This run uses the IHP SG13G2 PDK with a modified .lib file. The gates' delay, capacitance and power values were changed, so the results differ from those of the original IHP SG13G2. The other PDK files (.lef, .gds, wire RC) are unchanged.

<file path="src/rtl/mux4_rr_sched.sv">
// mux4_rr_sched: round-robin scheduler sharing one 4:1 data mux between four
// packet-framed requesters. The select pair is locked for a whole packet, and
// every granted beat lands in a single registered output stage that drains
// through a valid/ready handshake. out_bar is the complement of the stage.
module mux4_rr_sched #(
    parameter int DATA_W = 8
) (
    input  logic              clk,
    input  logic              rst,
    input  logic [3:0]        req,
    input  logic [DATA_W-1:0] i0,
    input  logic [DATA_W-1:0] i1,
    input  logic [DATA_W-1:0] i2,
    input  logic [DATA_W-1:0] i3,
    input  logic [3:0]        last,
    output logic [3:0]        gnt,
    output logic              s1,
    output logic              s0,
    output logic              out_valid,
    output logic [DATA_W-1:0] out,
    output logic [DATA_W-1:0] out_bar,
    output logic              out_last,
    input  logic              out_ready
);

    typedef enum logic [0:0] {
        ST_IDLE = 1'b0,
        ST_LOCK = 1'b1
    } state_t;

    state_t            state_r;
    logic [1:0]        sel_r;
    logic [1:0]        ptr_r;
    logic [DATA_W-1:0] out_r;
    logic              out_valid_r;
    logic              out_last_r;

    logic [1:0]        winner_s;
    logic              any_req_s;
    logic [3:0]        gnt_s;
    logic [DATA_W-1:0] sel_data_s;
    logic              sel_last_s;
    logic              sel_req_s;
    logic              xfer_s;
    logic              accept_s;

    // First requester found scanning p, p+1, ... (mod 4); returns p if none.
    function automatic logic [1:0] rr_pick(input logic [3:0] r, input logic [1:0] p);
        logic [1:0] idx;
        logic [1:0] res;
        logic       found;
        res   = p;
        found = 1'b0;
        for (int k = 0; k < 4; k++) begin
            idx = p + k[1:0];
            if (!found && r[idx]) begin
                res   = idx;
                found = 1'b1;
            end else begin
                res   = res;
                found = found;
            end
        end
        return res;
    endfunction

    // Arbitration winner for the next packet (only used while idle).
    always_comb begin
        any_req_s = |req;
        winner_s  = rr_pick(req, ptr_r);
    end

    // Data/last/req of the locked requester, steered by the registered select.
    always_comb begin
        sel_data_s = i0;
        sel_last_s = 1'b0;
        sel_req_s  = 1'b0;
        case (sel_r)
            2'd0: begin sel_data_s = i0; sel_last_s = last[0]; sel_req_s = req[0]; end
            2'd1: begin sel_data_s = i1; sel_last_s = last[1]; sel_req_s = req[1]; end
            2'd2: begin sel_data_s = i2; sel_last_s = last[2]; sel_req_s = req[2]; end
            2'd3: begin sel_data_s = i3; sel_last_s = last[3]; sel_req_s = req[3]; end
            default: begin sel_data_s = i0; sel_last_s = 1'b0; sel_req_s = 1'b0; end
        endcase
    end

    // Grant the locked requester whenever the output stage can take a beat.
    always_comb begin
        gnt_s = 4'b0000;
        if (state_r == ST_LOCK) begin
            gnt_s[sel_r] = ~out_valid_r | out_ready;
        end else begin
            gnt_s = 4'b0000;
        end
        xfer_s   = (state_r == ST_LOCK) & sel_req_s & gnt_s[sel_r];
        accept_s = out_valid_r & out_ready;
    end

    // Packet-level control: pick a winner when idle, release the lock on last.
    always_ff @(posedge clk) begin
        if (rst) begin
            state_r <= ST_IDLE;
            sel_r   <= 2'd0;
            ptr_r   <= 2'd0;
        end else begin
            case (state_r)
                ST_IDLE: begin
                    if (any_req_s) begin
                        sel_r   <= winner_s;
                        state_r <= ST_LOCK;
                    end else begin
                        state_r <= ST_IDLE;
                    end
                end
                ST_LOCK: begin
                    if (xfer_s && sel_last_s) begin
                        state_r <= ST_IDLE;
                        ptr_r   <= sel_r + 2'd1;
                    end else begin
                        state_r <= ST_LOCK;
                    end
                end
                default: state_r <= ST_IDLE;
            endcase
        end
    end

    // Output stage: load on transfer, otherwise empty on downstream accept.
    always_ff @(posedge clk) begin
        if (rst) begin
            out_r       <= {DATA_W{1'b0}};
            out_last_r  <= 1'b0;
            out_valid_r <= 1'b0;
        end else if (xfer_s) begin
            out_r       <= sel_data_s;
            out_last_r  <= sel_last_s;
            out_valid_r <= 1'b1;
        end else if (accept_s) begin
            out_valid_r <= 1'b0;
        end else begin
            out_valid_r <= out_valid_r;
        end
    end

    assign gnt       = gnt_s;
    assign s1        = sel_r[1];
    assign s0        = sel_r[0];
    assign out_valid = out_valid_r;
    assign out       = out_r;
    assign out_bar   = ~out_r;
    assign out_last  = out_last_r;

endmodule

</file>
<file path="config.mk">
export PLATFORM = ihp-sg13g2
export DESIGN_NAME = mux4_rr_sched
export DESIGN_NICKNAME = d
export VERILOG_FILES = /design/src/rtl/mux4_rr_sched.sv
export SDC_FILE = /design/constraint.sdc
export NUM_CORES = 1
export LEC_CHECK = 0
export ABC_AREA = 1
export BUFFER_PORTS_ARGS = -buffer_cell sg13g2_buf_2
export CAP_MARGIN = 40
export CORE_MARGIN = 18
export CORE_UTILIZATION = 40
export DETAILED_ROUTE_END_ITERATION = 6
export HOLD_SLACK_MARGIN = 0.02
export LIB_FILES = /design/modified/sg13g2_stdcell_typ_1p20V_25C.lib
export PLACE_DENSITY = 0.77
export RECOVER_POWER = 100
export SYNTH_ARGS = -nofsm -noshare
export SYNTH_HDL_FRONTEND = slang
export SYNTH_SLANG_ARGS = --single-unit
</file>
<file path="constraint.sdc">
create_clock -name clk -period 1.1 [get_ports clk]
set_input_delay 0.055 -clock clk [delete_from_list [all_inputs] [get_ports clk]]
set_output_delay 0.055 -clock clk [all_outputs]
set_load 0.02 [all_outputs]
</file>
<file path="ihp-sg13g2_excerpts/config.mk">
# Some lines of ihp-sg13g2/config.mk
# A value set with ?= is a default, which the design's own settings replace.
export DONT_USE_CELLS += \
sg13g2_lgcp_1 \
sg13g2_sighold \
sg13g2_slgcp_1 \
sg13g2_dfrbp_2
export CORE_MARGIN ?= 17.5
export PLACE_DENSITY ?= 0.65
export MIN_ROUTING_LAYER    ?= Metal2
export MAX_ROUTING_LAYER    ?= Metal5
</file>
<file path="ihp-sg13g2_excerpts/tech.lef">
# Some lines of ihp-sg13g2/lef/sg13g2_tech.lef
LAYER Metal2
  TYPE ROUTING ;
  DIRECTION VERTICAL ;
  PITCH 0.48 ;
  WIDTH 0.20 ;
END Metal2
LAYER Metal3
  TYPE ROUTING ;
  DIRECTION HORIZONTAL ;
  PITCH 0.42 ;
  WIDTH 0.20 ;
END Metal3
LAYER Metal4
  TYPE ROUTING ;
  DIRECTION VERTICAL ;
  PITCH 0.48 ;
  WIDTH 0.20 ;
END Metal4
LAYER Metal5
  TYPE ROUTING ;
  DIRECTION HORIZONTAL ;
  PITCH 0.42 ;
  WIDTH 0.20 ;
END Metal5
# Some lines of ihp-sg13g2/lef/sg13g2_stdcell.lef
SITE CoreSite
  CLASS CORE ;
  SIZE 0.48 BY 3.78 ;
END CoreSite
</file>
<file path="ihp-sg13g2_excerpts/setRC.tcl">
# Some lines of ihp-sg13g2/setRC.tcl
# Resistance in kohm and capacitance in pF, per um of wire. Final timing uses extracted values instead.
set_layer_rc -layer Metal2 -resistance 2.53519E-03 -capacitance 1.69121E-04
set_layer_rc -layer Metal3 -resistance 1.54329E-03 -capacitance 1.82832E-04
set_layer_rc -layer Metal4 -resistance 6.31424E-04 -capacitance 1.66454E-04
set_layer_rc -layer Metal5 -resistance 6.84051E-04 -capacitance 8.57431E-05
set_wire_rc -signal -resistance 2.07259E-03 -capacitance 1.73072E-04
set_wire_rc -clock -resistance 2.48603E-03 -capacitance 1.44812E-04
</file>
<file path="ihp-sg13g2_excerpts/modified/cells.lib">
/* Modified .lib (not the original IHP SG13G2 values) */
/* Excerpt of the modified library that the flow read. Cells: for some kinds of gate, the type with
   the most total area after synthesis of the first run. It also covers part of the worst setup path
   after synthesis of the first run. Some of that path's arcs have their delay table, with only the
   index points near the path's slews and loads. Further tables are examples, with their first few
   index points only. Everything else is left out. */
/* /design/modified/sg13g2_stdcell_typ_1p20V_25C.lib (modified) */
library (sg13g2_stdcell_typ_1p20V_25C) {
  delay_model : table_lookup;
  capacitive_load_unit (1,pf);
  leakage_power_unit : "1pW";
  time_unit : "1ns";
  voltage_unit : "1V";
  input_threshold_pct_fall : 50;
  input_threshold_pct_rise : 50;
  nom_voltage : 1.2;
  output_threshold_pct_fall : 50;
  output_threshold_pct_rise : 50;
  slew_lower_threshold_pct_fall : 20;
  slew_lower_threshold_pct_rise : 20;
  slew_upper_threshold_pct_fall : 80;
  slew_upper_threshold_pct_rise : 80;
  power_lut_template (POWER_7x7ds1) {
    variable_1 : input_transition_time;
    variable_2 : total_output_net_capacitance;
  }
  lu_table_template (TIMING_DELAY_7x7ds1) {
    variable_1 : input_net_transition;
    variable_2 : total_output_net_capacitance;
  }
  power_lut_template (passive_POWER_7x1ds1) {
    variable_1 : input_transition_time;
  }
  cell (sg13g2_a22oi_1) {
    area : 10.8486;
    cell_leakage_power : 158.306;
    pin (Y) {
      direction : "output";
      function : "!((A1*A2)+(B1*B2))";
      timing () {
        related_pin : "A1";
        timing_sense : negative_unate;
        timing_type : combinational;
        cell_rise (TIMING_DELAY_7x7ds1) {
          index_1 ("0.0186, 0.0966, 0.174");
          index_2 ("0.001, 0.0234, 0.039");
          values ( \
            "0.0665126, 0.228226, 0.339161", \
            "0.100894, 0.269193, 0.380587", \
            "0.12134, 0.303292, 0.415682" \
          );
        }
      }
      internal_power () {
        related_pin : "B2";
        rise_power (POWER_7x7ds1) {
          index_1 ("0.0186, 0.0966");
          index_2 ("0.001, 0.0234, 0.039");
          values ( \
            "0.00295782, 0.00323712, 0.00322364", \
            "0.00265514, 0.00297866, 0.00304772" \
          );
        }
      }
    }
    pin (A1) {
      direction : "input";
      capacitance : 0.00310361;
      rise_capacitance : 0.00308057;
      fall_capacitance : 0.00312665;
    }
    pin (A2) {
      direction : "input";
      capacitance : 0.00309569;
      rise_capacitance : 0.00314706;
      fall_capacitance : 0.00304433;
    }
    pin (B1) {
      direction : "input";
      capacitance : 0.00303787;
      rise_capacitance : 0.00317505;
      fall_capacitance : 0.0029007;
    }
    pin (B2) {
      direction : "input";
      capacitance : 0.00301539;
      rise_capacitance : 0.00307879;
      fall_capacitance : 0.002952;
    }
  }
  cell (sg13g2_and3_1) {
    area : 12.7008;
    cell_leakage_power : 131.996;
    pin (X) {
      direction : "output";
      function : "(A*B*C)";
      timing () {
        related_pin : "A";
        timing_sense : positive_unate;
        timing_type : combinational;
        cell_rise (TIMING_DELAY_7x7ds1) {
          index_1 ("0.0186, 0.0966, 0.174");
          index_2 ("0.001, 0.0234, 0.039");
          values ( \
            "0.111476, 0.20523, 0.259744", \
            "0.150908, 0.245294, 0.300166", \
            "0.179613, 0.275902, 0.330801" \
          );
        }
      }
    }
    pin (A) {
      direction : "input";
      capacitance : 0.00248501;
      rise_capacitance : 0.00247803;
      fall_capacitance : 0.00249197;
    }
    pin (B) {
      direction : "input";
      capacitance : 0.00246412;
      rise_capacitance : 0.0025054;
      fall_capacitance : 0.00242284;
    }
    pin (C) {
      direction : "input";
      capacitance : 0.00247203;
      rise_capacitance : 0.00252508;
      fall_capacitance : 0.00241898;
    }
  }
  cell (sg13g2_buf_8) {
    area : 23.5872;
    cell_leakage_power : 1142.94;
    pin (X) {
      direction : "output";
      function : "A";
      timing () {
        related_pin : "A";
        timing_sense : positive_unate;
        timing_type : combinational;
        cell_rise (TIMING_DELAY_7x7ds1) {
          index_1 ("0.0966, 0.174, 0.3294");
          index_2 ("0.001, 0.1872");
          values ( \
            "0.0927417, 0.166018", \
            "0.117093, 0.192313", \
            "0.152306, 0.231944" \
          );
        }
      }
    }
    pin (A) {
      direction : "input";
      capacitance : 0.00719526;
      rise_capacitance : 0.00731543;
      fall_capacitance : 0.00707508;
    }
  }
  cell (sg13g2_dfrbpq_1) {
    area : 48.9888;
    cell_leakage_power : 796.405;
    pin (Q) {
      direction : "output";
      function : "IQ";
      timing () {
        related_pin : "CLK";
        timing_sense : non_unate;
        timing_type : rising_edge;
        cell_rise (TIMING_DELAY_7x7ds1) {
          index_1 ("0.0186, 0.0966, 0.174");
          index_2 ("0.039, 0.0648");
          values ( \
            "0.209249, 0.266026", \
            "0.239476, 0.29597", \
            "0.25965, 0.316136" \
          );
        }
      }
    }
    pin (CLK) {
      direction : "input";
      capacitance : 0.00271429;
      rise_capacitance : 0.00290996;
      fall_capacitance : 0.002486;
      internal_power () {
        rise_power (passive_POWER_7x1ds1) {
          index_1 ("0.0186, 0.0966, 0.174");
          values ( \
            "0.0220936, 0.021321, 0.0213738" \
          );
        }
      }
    }
    pin (D) {
      direction : "input";
      capacitance : 0.00139123;
      rise_capacitance : 0.00138134;
      fall_capacitance : 0.00140113;
    }
    pin (RESET_B) {
      direction : "input";
      capacitance : 0.00498493;
      rise_capacitance : 0.00499466;
      fall_capacitance : 0.00497681;
    }
    ff (IQ,IQN) {
      clear : "RESET_B'";
      clocked_on : "CLK";
      next_state : "D";
    }
  }
  cell (sg13g2_inv_1) {
    area : 5.4432;
    cell_leakage_power : 112.146;
    pin (Y) {
      direction : "output";
      function : "!(A)";
    }
    pin (A) {
      direction : "input";
      capacitance : 0.00324022;
      rise_capacitance : 0.0032987;
      fall_capacitance : 0.00318175;
    }
  }
  cell (sg13g2_inv_4) {
    area : 10.8864;
    pin (Y) {
      direction : "output";
      function : "!(A)";
      timing () {
        related_pin : "A";
        timing_sense : negative_unate;
        timing_type : combinational;
        cell_fall (TIMING_DELAY_7x7ds1) {
          index_1 ("0.0966, 0.174, 0.3294");
          index_2 ("0.001, 0.0936, 0.156");
          values ( \
            "0.0313407, 0.115323, 0.152455", \
            "0.0391352, 0.148594, 0.19244", \
            "0.0488577, 0.198406, 0.254874" \
          );
        }
      }
    }
    pin (A) {
      direction : "input";
      capacitance : 0.0126798;
      rise_capacitance : 0.0129072;
      fall_capacitance : 0.0124524;
    }
  }
  cell (sg13g2_nand2_1) {
    area : 7.2576;
    cell_leakage_power : 82.8705;
    pin (Y) {
      direction : "output";
      function : "!(A*B)";
      timing () {
        related_pin : "A";
        timing_sense : negative_unate;
        timing_type : combinational;
        cell_rise (TIMING_DELAY_7x7ds1) {
          index_1 ("0.0186, 0.0966");
          index_2 ("0.001, 0.0234, 0.039");
          values ( \
            "0.0245354, 0.0938091, 0.140504", \
            "0.047202, 0.139874, 0.188234" \
          );
        }
      }
    }
    pin (A) {
      direction : "input";
      capacitance : 0.00242418;
      rise_capacitance : 0.00245922;
      fall_capacitance : 0.00238914;
    }
    pin (B) {
      direction : "input";
      capacitance : 0.00250162;
      rise_capacitance : 0.00260067;
      fall_capacitance : 0.00240257;
    }
  }
  cell (sg13g2_nor2_1) {
    area : 7.2576;
    cell_leakage_power : 88.7281;
    pin (Y) {
      direction : "output";
      function : "!(A+B)";
      internal_power () {
        related_pin : "B";
        rise_power (POWER_7x7ds1) {
          index_1 ("0.0186, 0.0966, 0.174");
          index_2 ("0.001, 0.0234");
          values ( \
            "0.00242614, 0.00287993", \
            "0.00233554, 0.00260482", \
            "0.0025029, 0.0025808" \
          );
        }
      }
    }
    pin (A) {
      direction : "input";
      capacitance : 0.00288865;
      rise_capacitance : 0.00286157;
      fall_capacitance : 0.00291572;
    }
    pin (B) {
      direction : "input";
      capacitance : 0.00277311;
      rise_capacitance : 0.00284313;
      fall_capacitance : 0.00270307;
    }
  }
  cell (sg13g2_nor3_1) {
    area : 9.072;
    pin (Y) {
      direction : "output";
      function : "!(A+B+C)";
      timing () {
        related_pin : "C";
        timing_sense : negative_unate;
        timing_type : combinational;
        cell_fall (TIMING_DELAY_7x7ds1) {
          index_1 ("0.0186, 0.0966");
          index_2 ("0.001, 0.0234");
          values ( \
            "0.0210004, 0.0645102", \
            "0.0417326, 0.10511" \
          );
        }
      }
    }
    pin (A) {
      direction : "input";
      capacitance : 0.00286043;
      rise_capacitance : 0.00282162;
      fall_capacitance : 0.00289923;
    }
    pin (B) {
      direction : "input";
      capacitance : 0.00287115;
      rise_capacitance : 0.00286202;
      fall_capacitance : 0.00288029;
    }
    pin (C) {
      direction : "input";
      capacitance : 0.00275382;
      rise_capacitance : 0.00282737;
      fall_capacitance : 0.00268027;
    }
  }
  cell (sg13g2_o21ai_1) {
    area : 9.072;
    cell_leakage_power : 205.157;
    pin (Y) {
      direction : "output";
      function : "!((A1+A2)*B1)";
      timing () {
        related_pin : "A1";
        timing_sense : negative_unate;
        timing_type : combinational;
        cell_rise (TIMING_DELAY_7x7ds1) {
          index_1 ("0.0186, 0.0966");
          index_2 ("0.001, 0.0234");
          values ( \
            "0.0655047, 0.219154", \
            "0.0934413, 0.250911" \
          );
        }
      }
    }
    pin (A1) {
      direction : "input";
      capacitance : 0.00370871;
      rise_capacitance : 0.0038106;
      fall_capacitance : 0.00360681;
    }
    pin (A2) {
      direction : "input";
      capacitance : 0.00367466;
      rise_capacitance : 0.00388029;
      fall_capacitance : 0.00346903;
    }
    pin (B1) {
      direction : "input";
      capacitance : 0.00353059;
      rise_capacitance : 0.00362958;
      fall_capacitance : 0.0034316;
    }
  }
  cell (sg13g2_tiehi) {
    area : 7.2576;
    cell_leakage_power : 100.454;
    pin (L_HI) {
      direction : "output";
      function : "1";
    }
  }
}
</file>
The following results are with the modified .lib, not the original.
## Word-level counts from Yosys, hierarchy flattened

Index checks and enable logic that the tools add are counted.

- Flip-flop bits (word level): 15
- Input bits: 43

- Add/subtract/negate cells: 4
- Bitwise gates (word level): 8
- Magnitude comparators: 6
- Reductions and logical operators: 13
- Mux-type cells: 27
- Eq/ne operators: 3

Operator list:

| operator | count |
|---|---|
| $pmux W8 S4 | 1 |
| $lt A2 B3 Y1 const B | 5 |
| $mux W1 | 13 |
| $bmux W1 S2 | 5 |
| $not A8 Y8 | 1 |
| $pmux W1 S4 | 2 |
| $mux W2 | 3 |
| $logic_and A1 B1 Y1 | 5 |
| $add A2 B1 Y2 const B | 2 |
| $add A2 B2 Y2 const B | 2 |
| $and A4 B4 Y4 | 1 |
| $eq A2 B2 Y1 const B | 2 |
| $mux W4 | 1 |
| $reduce_and A2 Y1 | 2 |
| $reduce_or A4 Y1 | 1 |
| $and A1 B1 Y1 | 3 |
| $logic_not A1 Y1 | 3 |
| $demux W1 S2 | 1 |
| $eq A2 B1 Y1 const B | 1 |
| $ge A2 B1 Y1 const B | 1 |
| $logic_not A2 Y1 | 1 |
| $not A1 Y1 | 2 |
| $pmux W1 S2 | 1 |
| $reduce_bool A2 Y1 | 1 |
| $or A1 B1 Y1 | 1 |

## Longest topological paths before layout

Gate-level depths: netlist of the first run.

- Word-level depth: 12
- Depth in mapped cells: 12

## Worst setup path before layout of the first run

No wires, ideal clock.

- Kind: reg2reg
- Start: register sel_r[0]
- End: register out_r[2], in the netlist out[2]
- Setup slack: 0.111 ns
- Period minus slack after synthesis: 0.989 ns
- Arrival time: 0.891 ns
- Stages on the path, launching flop included: 10
- Setup time: 0.098 ns
- Path through: dfrbpq_1 -> inv_4 -> nor2_2 -> inv_2 -> nor2_2 -> nor3_1 -> nor2_2 -> buf_8 -> and3_1 -> nor3_1

- Cells in the longest elaborated chain, start to end: 9
- Elaborated cells on any way between the ends: 17
- Classes of those cells: order compare: 2; eq/ne: 3; mux: 7; bitwise: 3; reduce/logical: 2

Ends and longest elaborated chain:

| item | line | RTL |
|---|---|---|
| start, declared | 32 | `logic [1:0] sel_r;` |
| start signal, assigned | 109 | `sel_r <= winner_s;` |
| $lt A2 B3 Y1 (implied by the code) or $ge A2 B1 Y1 (tied branches) | 91 | `gnt_s[sel_r] = ~out_valid_r \| out_ready;` |
| $logic_and A1 B1 Y1 (implied by the code) | 91 |  |
| $mux W1 (implied by the code) | 91 |  |
| $demux W1 S2 | 91 |  |
| $and A4 B4 Y4 (no source line) | -- |  |
| $mux W4 | 90 | `if (state_r == ST_LOCK) begin` |
| $bmux W1 S2 | 95 | `xfer_s = (state_r == ST_LOCK) & sel_req_s & gnt_s[sel_r];` |
| $mux W1 (implied by the code) | 95 |  |
| $and A1 B1 Y1 | 95 |  |
| end signal, assigned | 131 | `out_r <= {DATA_W{1'b0}};` |
| end signal, assigned | 135 | `out_r <= sel_data_s;` |
| end, declared | 34 | `logic [DATA_W-1:0] out_r;` |

Parallel ways exist; a longest one is shown, timed or not. The select of a mux whose other input is x is not followed.
A chain may end at the register's enable or synchronous reset.

## Worst setup path after layout of the first run

Same ends and word-level chain as after synthesis.

## Use of the excerpt's cells after synthesis of the first run

Instances and area:

| cell type | count | area (µm²) |
|---|---|---|
| dfrbpq_1 | 15 | 734.8 |
| nor2_1 | 47 | 341.1 |
| a22oi_1 | 17 | 184.4 |
| nor3_1 | 19 | 172.4 |
| and3_1 | 8 | 101.6 |
| inv_1 | 17 | 92.5 |
| nand2_1 | 8 | 58.1 |
| buf_8 | 2 | 47.2 |
| o21ai_1 | 2 | 18.1 |
| inv_4 | 1 | 10.9 |
| tiehi | 1 | 7.3 |
| other types (10) | 32 | 306.6 |
| all cells | 169 | 2075.0 |

## Cell delays on the worst setup path before layout of the first run

No wires, ideal clock.

- Kind: reg2reg
- Clock arrival at the launching flip-flop: 0.0000 ns

Arc by arc:

| cell type | arc | edge in and out | slew at the input (ns) | load (pF) | arc delay (ns) | arrival at the output (ns) |
|---|---|---|---|---|---|---|
| dfrbpq_1 | CLK to Q | rise to rise | 0.0000 | 0.0438 | 0.2127 | 0.2127 |
| inv_4 | A to Y | rise to fall | 0.1461 | 0.0115 | 0.0477 | 0.2604 |
| nor2_2 | A to Y | fall to rise | 0.0340 | 0.0342 | 0.1266 | 0.3870 |
| inv_2 | A to Y | rise to fall | 0.1390 | 0.0081 | 0.0529 | 0.4400 |
| nor2_2 | B to Y | fall to rise | 0.0373 | 0.0029 | 0.0369 | 0.4769 |
| nor3_1 | B to Y | rise to fall | 0.0296 | 0.0052 | 0.0361 | 0.5130 |
| nor2_2 | B to Y | fall to rise | 0.0316 | 0.0305 | 0.1107 | 0.6237 |
| buf_8 | A to X | rise to rise | 0.1288 | 0.0277 | 0.1135 | 0.7372 |
| and3_1 | A to X | rise to rise | 0.0319 | 0.0028 | 0.1259 | 0.8630 |
| nor3_1 | C to Y | rise to fall | 0.0400 | 0.0014 | 0.0276 | 0.8906 |

- Arrival time: 0.8906 ns
- Data required time: 1.0016 ns
- Setup slack: 0.1110 ns

The following results are with the modified .lib, not the original.
==> summary.md, run 1 <==
| Metric | Value |
|---|---|
| WS Path Type | `flip-flop to flip-flop` |
| Number of global-route vias before repair | `1,394` |
| Cell row count | `18` |
| Tap Count | `0` |
| Max VDD drop | `12,300 uV` |
| Root buffer cell | `buf_4` |
| Vias post-DR | `1,350` |
| Syn Area/Cell | `12.3 sq um` |
| Initial antenna violation count | `0` |
| Worst-Skew Late Latency | `180 ps` |
| CTS buffer count | `5` |
| Worst Path Max Fanout | `6` |
| Max-fanout violation count | `0` |
| Die X | `108 um` |
| Register area share after synthesis | `a little over a third` |
| Worst slew pin tran | `184 ps` |
| First-pass GRT wire length | `8960 um` |
| CTS tree | `done` |
| Unique masters post-synth | `21` |
| DRT Pass-1 Iters | `4` |
| IO buf count | `66` |
| Routed WL | `5610 um` |
| Grt ovf | `0` |
| Maximum number of pins on one net before global-route repair | `9` |
| Leakage | `about 220 nW` |
| CP Data Required Time | `1170 ps` |
| Initial detailed-routing violation count | `60` |
| Depth of the CTS H-tree | `2` |
| Via density | `5.11` |
| Max_cap viols | `0` |
| Setup tns final | `0 ps` |
| Routed wl Metal3 | `2160 um` |
| Starting Density | `42.7%` |
| Setup crit end kind | `flip-flop` |
| Ratio of cells with drive above 1 in the final layout | `27.7%` |
| Grt Metal4 use | `0%` |
| CTS max path bufs | `2` |
| Dpl hpwl | `4790 um` |
| Hold WS | `106 ps` |
| Top achievable clock speed | `1030 MHz` |
| Metal2 wire length | `between 3000 and 4000 um` |
| Final Skew | `2.44 ps` |
| # IOs | `67` |
| Max_slew headroom | `92.7%` |
| Flop and latch count out of synthesis | `15` |
| CTS Sinks | `15` |
| Nets | `~300` |
| Worst-path clk slew | `40 ps` |
| Yosys Warn Count | `1` |
| Core Area | `4870 sq um` |
| Worst Hold Class | `primary input to flip-flop` |
| Fill count | `309` |
| Final Critical Period | `974 ps` |
| Chip height | `~110 um` |
| Number of diodes | `0` |
| Synthesis-to-layout area growth | `38.9%` |
| DIE AREA | `between 10,000 and 15,000 sq um` |
| Routed len/inst | `21.2 um` |
| Metal4 Wirelength | `~97 um` |
| Placed Area | `2810 sq um` |
| CP Launch Type | `flip-flop` |
| # Post-CTS Setup Buffers | `0` |
| Worst EP arrival | `1050 ps` |
| Grt Metal3 use | `a little under a tenth` |
| Cells after Synth | `169` |
| Fin. Hold Viols | `0` |
| Metal2 usage | `19.5%` |
| Final cycle utilization of the critical path | `88.6%` |
| Final Setup Violations | `0` |
| Cell area after synthesis | `2080 sq um` |
| DRC | `0` |
| PwrDens | `933 nW/um^2` |
| ANT nets after route | `0` |
| RSZ-0062 raised after global routing | `no` |
| GRT busiest layer | `Metal2` |
| Pins Over Slew Limit | `0` |
| Finished layout cell area | `2880 sq um` |
| Status | `finished clean` |
| GP Congestion | `~0.53` |
| GRT Util Overall | `6.93%` |
-- worst paths after layout --
kind | from | endpoint | slack (ps) | cells past startpoint
min | out_ready | out_valid$_SDFFE_PP0P_ | 110 | 3
min reg2reg | out[3]$_SDFFE_PP0P_ | out[3]$_SDFFE_PP0P_ | 260 | 2
max reg2reg | sel_r[0]$_SDFFE_PP0P_ | out[2]$_SDFFE_PP0P_ | 130 | 7
max | sel_r[0]$_SDFFE_PP0P_ | out[2]$_SDFFE_PP0P_ | 130 | 7
-- layer usage --
layer	part of all wire [%]	up-vias
Metal1	-	745
Metal2	60	581
Metal3	38	24
Metal4	1.7	0
Metal5	0	-
-- flip-flops by register name (all words and copies together), names as in the netlist --
signal     flops
out            8
out_last       1
out_valid      1
ptr_r          2
sel_r          2
state_r        1
-- repair_timing --
action | in CTS | in global routing
hold endpoints to repair | 3 | 0
hold buffers | 1 | 0
endpoints found under the setup margin | 0 | 12
gates resized for setup | 0 | 7
-- area by class of cell --
class                           instances  area (sq um)  area share, %
Tie cell                               15           109           3.78
Sequential cell                        15           737           25.6
Timing Repair Buffer                   79           671           23.3
Multi-Input combinational cell        126          1140           39.5
Clock buffer                            6          87.1           3.02
Inverter                               23           140           4.85
-- layout by cell type (no fill, tap or decap), drive strengths merged --
master        n
nor2         53
tiehi        15
nor2b         7
nor3         21
dlygate4sd3   1
nand2         9
and3          8
nand2b        2
nand3         1
nor4          1
o21ai         2
inv          23
a21oi         5
a22oi        17
buf          84
dfrbpq       15
-- worst max-delay path: stages, from the launching register on --
cell and delay (ps):
dfrbpq_1 190, inv_4 40, nor2_2 70, buf_1 130, buf_2 130, a22oi_1 90
and3_1 120, nor3_1 80
-- cells in the mapped netlist, drive strengths merged --
library cell	count	share of area [%]
dfrbpq	15	35
a22oi	17	8.9
nor3	21	9.9
nor2	53	20
nor4	1	0.52
nand2b	2	0.87
a21oi	5	2.2
tiehi	1	0.35
buf	4	3.0
nand3	1	0.44
and3	8	4.9
inv	23	6.7
nor2b	7	3.1
o21ai	2	0.87
nand2	9	3.3
-- power by group --
part | switching (mW) | internal, mW
combinational | 0.324 | 0.276
clock | 0.127 | 0.270
sequential | 0.0385 | 1.66
-- through the flow --
stage | util (%) | power [mW] | worst slack [ps] | instances
finish | 59.2 | 2.69 | 126 | 264
global route | 59.2 | 2.79 | 5.36 | 264
CTS | 59.8 | 2.72 | 62.0 | 264
detailed placement | 57.6 | 2.32 | 69.2 | 257
global placement | 57.6 | 2.31 | 96.3 | 257
floorplan | - | 2.08 | 111 | 183
-- cells by family after synthesis --
logic type             count (synthesis)  share of synthesized area (%)
AND/OR/NAND/NOR                      102                           42.6
buffers and inverters                 27                           9.71
other                                  1                          0.350
AO/OA/AOI/OAI                         24                           11.9
flip-flops                            15                           35.4
Power figures use the tool's default switching activity.
==> run 2, diff against run 1 <==
==> constraint.sdc (replaced) <==
create_clock -name clk -period 1.21 [get_ports clk]
set_input_delay 0.0605 -clock clk [delete_from_list [all_inputs] [get_ports clk]]
set_output_delay 0.0605 -clock clk [all_outputs]
set_load 0.02 [all_outputs]
The following results are with the modified .lib, not the original.
==> summary.md, run 2 (synthesized netlist as in run 1, its figures left out) <==
| Metric | Value |
|---|---|
| Status | `finished clean` |
| Post_cts resized | `0` |
| Nets | `307` |
| Worst EP arrival | `1020 ps` |
| RSZ-0062 raised after global routing | `no` |
| Grt ovf | `0` |
| Max_slew headroom | `92.6%` |
| First-pass GRT wire length | `8740 um` |
| Setup tns final | `0 ps` |
| Worst Hold Class | `primary input to flip-flop` |
| NetSw | `approximately 0.44 mW` |
| Routed wl Metal3 | `2120 um` |
| Pint | `1.99 mW` |
| Leakage | `220 nW` |
| Metal2 wire length | `3380 um` |
| Via density | `5.28` |
| WS Path Type | `flip-flop to output port` |
| Tap Count | `0` |
| Chip height | `between 100 and 150 um` |
| Multi-input gate area | `1130 sq um` |
| Routed len/inst | `21.6 um` |
| Clk pwr share | `14.7%` |
| Commonest non-fill, non-tap cell in the layout | `nor2_1` |
| DRT Pass-1 Iters | `4` |
| Worst-Skew Late Latency | `about 170 ps` |
| DIE AREA | `11,700 sq um` |
| Vias post-DR | `~1.4k` |
| Routed WL | `5670 um` |
| # IOs | `67` |
| Final Critical Period | `around 1100 ps` |
| Starting Density | `42.7%` |
| Initial antenna violation count | `0` |
| Comb pwr share | `~22%` |
| Number of diodes | `0` |
| Setup crit end kind | `output port` |
| CTS max path bufs | `2` |
| CTS buffer count | `5` |
| CP Launch Type | `flip-flop` |
| Root buffer cell | `buf_4` |
| Final Skew | `2.93 ps` |
| Number of global-route vias before repair | `~1.4k` |
| Pins Over Slew Limit | `0` |
| ANT nets after route | `0` |
| Placed Area | `2790 sq um` |
| Fin. Hold Viols | `0` |
| Synthesis-to-layout area growth | `37.4%` |
| Worst-path clk slew | `40 ps` |
| Max VDD drop | `8710 uV` |
| Worst Path Max Fanout | `6` |
| Final cycle utilization of the critical path | `89.5%` |
| Depth of the CTS H-tree | `2` |
| Flop pwr share | `63.3%` |
| Worst slew pin tran | `186 ps` |
| Max-fanout violation count | `0` |
| Finished layout cell area | `2850 sq um` |
| Sw Ratio | `a little under a fifth` |
| Largest register FFs | `8` |
| Final Setup Violations | `0` |
| Fill count | `311` |
| Core Area | `4870 sq um` |
| IO buf count | `66` |
| # Post-CTS Setup Buffers | `0` |
| CTS Sinks | `15` |
| FF/Latch Area | `735 sq um` |
| Max_cap viols | `0` |
| Initial detailed-routing violation count | `77` |
| Top achievable clock speed | `924 MHz` |
| CP Data Required Time | `roughly 1200 ps` |
| Die X | `around 110 um` |
| Cell row count | `18` |
| GP Congestion | `0.545` |
| DRC | `0` |
| CTS tree | `done` |
| GRT Util Overall | `under 10%` |
| Most frequent cells in the layout | `nor2_1 (47), buf_2 (43), buf_1 (34), nor3_1 (19)` |
| Dpl hpwl | `4920 um` |
| Ratio of cells with drive above 1 in the final layout | `24.0%` |
| Metal4 Wirelength | `171 um` |
| PwrDens | `852 nW/um^2` |
| # hold bufs at CTS | `0` |
| Maximum number of pins on one net before global-route repair | `9` |
-- run 2: cell count changes in the layout (fill, tap and decap cells not counted), sizes merged --
cell | previous run | this run
buf | 84 | 83
-- run 2: layout make-up --
type                            instances  area share (%)
Timing Repair Buffer                   78            22.9
Tie cell                               15            3.82
Clock buffer                            6            3.05
Sequential cell                        15            25.8
Multi-Input combinational cell        126            39.6
Inverter                               23            4.90
-- run 2: layer usage --
layer,part of all wire [%],vias up,track usage [%]
Metal5,0,-,0
Metal4,3.0,0,0
Metal3,37,28,8.96
Metal2,60,611,19.6
Metal1,-,749,-
-- run 2: final timing paths --
check | slack (ps) | to | startpoint | cells after the start
min | 120 | out_valid$_SDFFE_PP0P_ | out_ready | 3
max reg2reg | 160 | ptr_r[1]$_SDFFE_PP0P_ | sel_r[1]$_SDFFE_PP0P_ | 8
max | 130 | gnt[2] | sel_r[1]$_SDFFE_PP0P_ | 6
min reg2reg | 260 | out[4]$_SDFFE_PP0P_ | out[4]$_SDFFE_PP0P_ | 2
-- run 2: power groups by stage --
stage / Clock (mW) / Sequential, mW / Combinational (mW)
finish: 0.356 / 1.54 / 0.536
global route: 0.390 / 1.54 / 0.594
CTS: 0.365 / 1.54 / 0.562
detailed placement: 0 / 1.55 / 0.560
global placement: 0 / 1.55 / 0.549
floorplan: 0 / 1.57 / 0.323
-- run 2: per-stage QoR --
| step | worst slack [ps] | hold slack (ps) | utilization (%) | power [mW] | cells |
|---|---|---|---|---|---|
| after floorplan | 221 | 108 | - | 1.89 | 183 |
| after global placement | 220 | 201 | 57.4 | 2.10 | 256 |
| after detailed placement | 172 | 203 | 57.4 | 2.11 | 256 |
| after CTS | 119 | 22.4 | 59.2 | 2.47 | 262 |
| after global routing | 16.5 | 128 | 58.6 | 2.53 | 263 |
| final | 128 | 117 | 58.6 | 2.43 | 263 |
-- run 2: worst max-delay path, stage by stage (launching register included) --
cell	delay (ps)
dfrbpq_1	170
inv_2	50
nor2_1	70
buf_1	160
buf_1	160
nor2b_1	120
buf_1	130
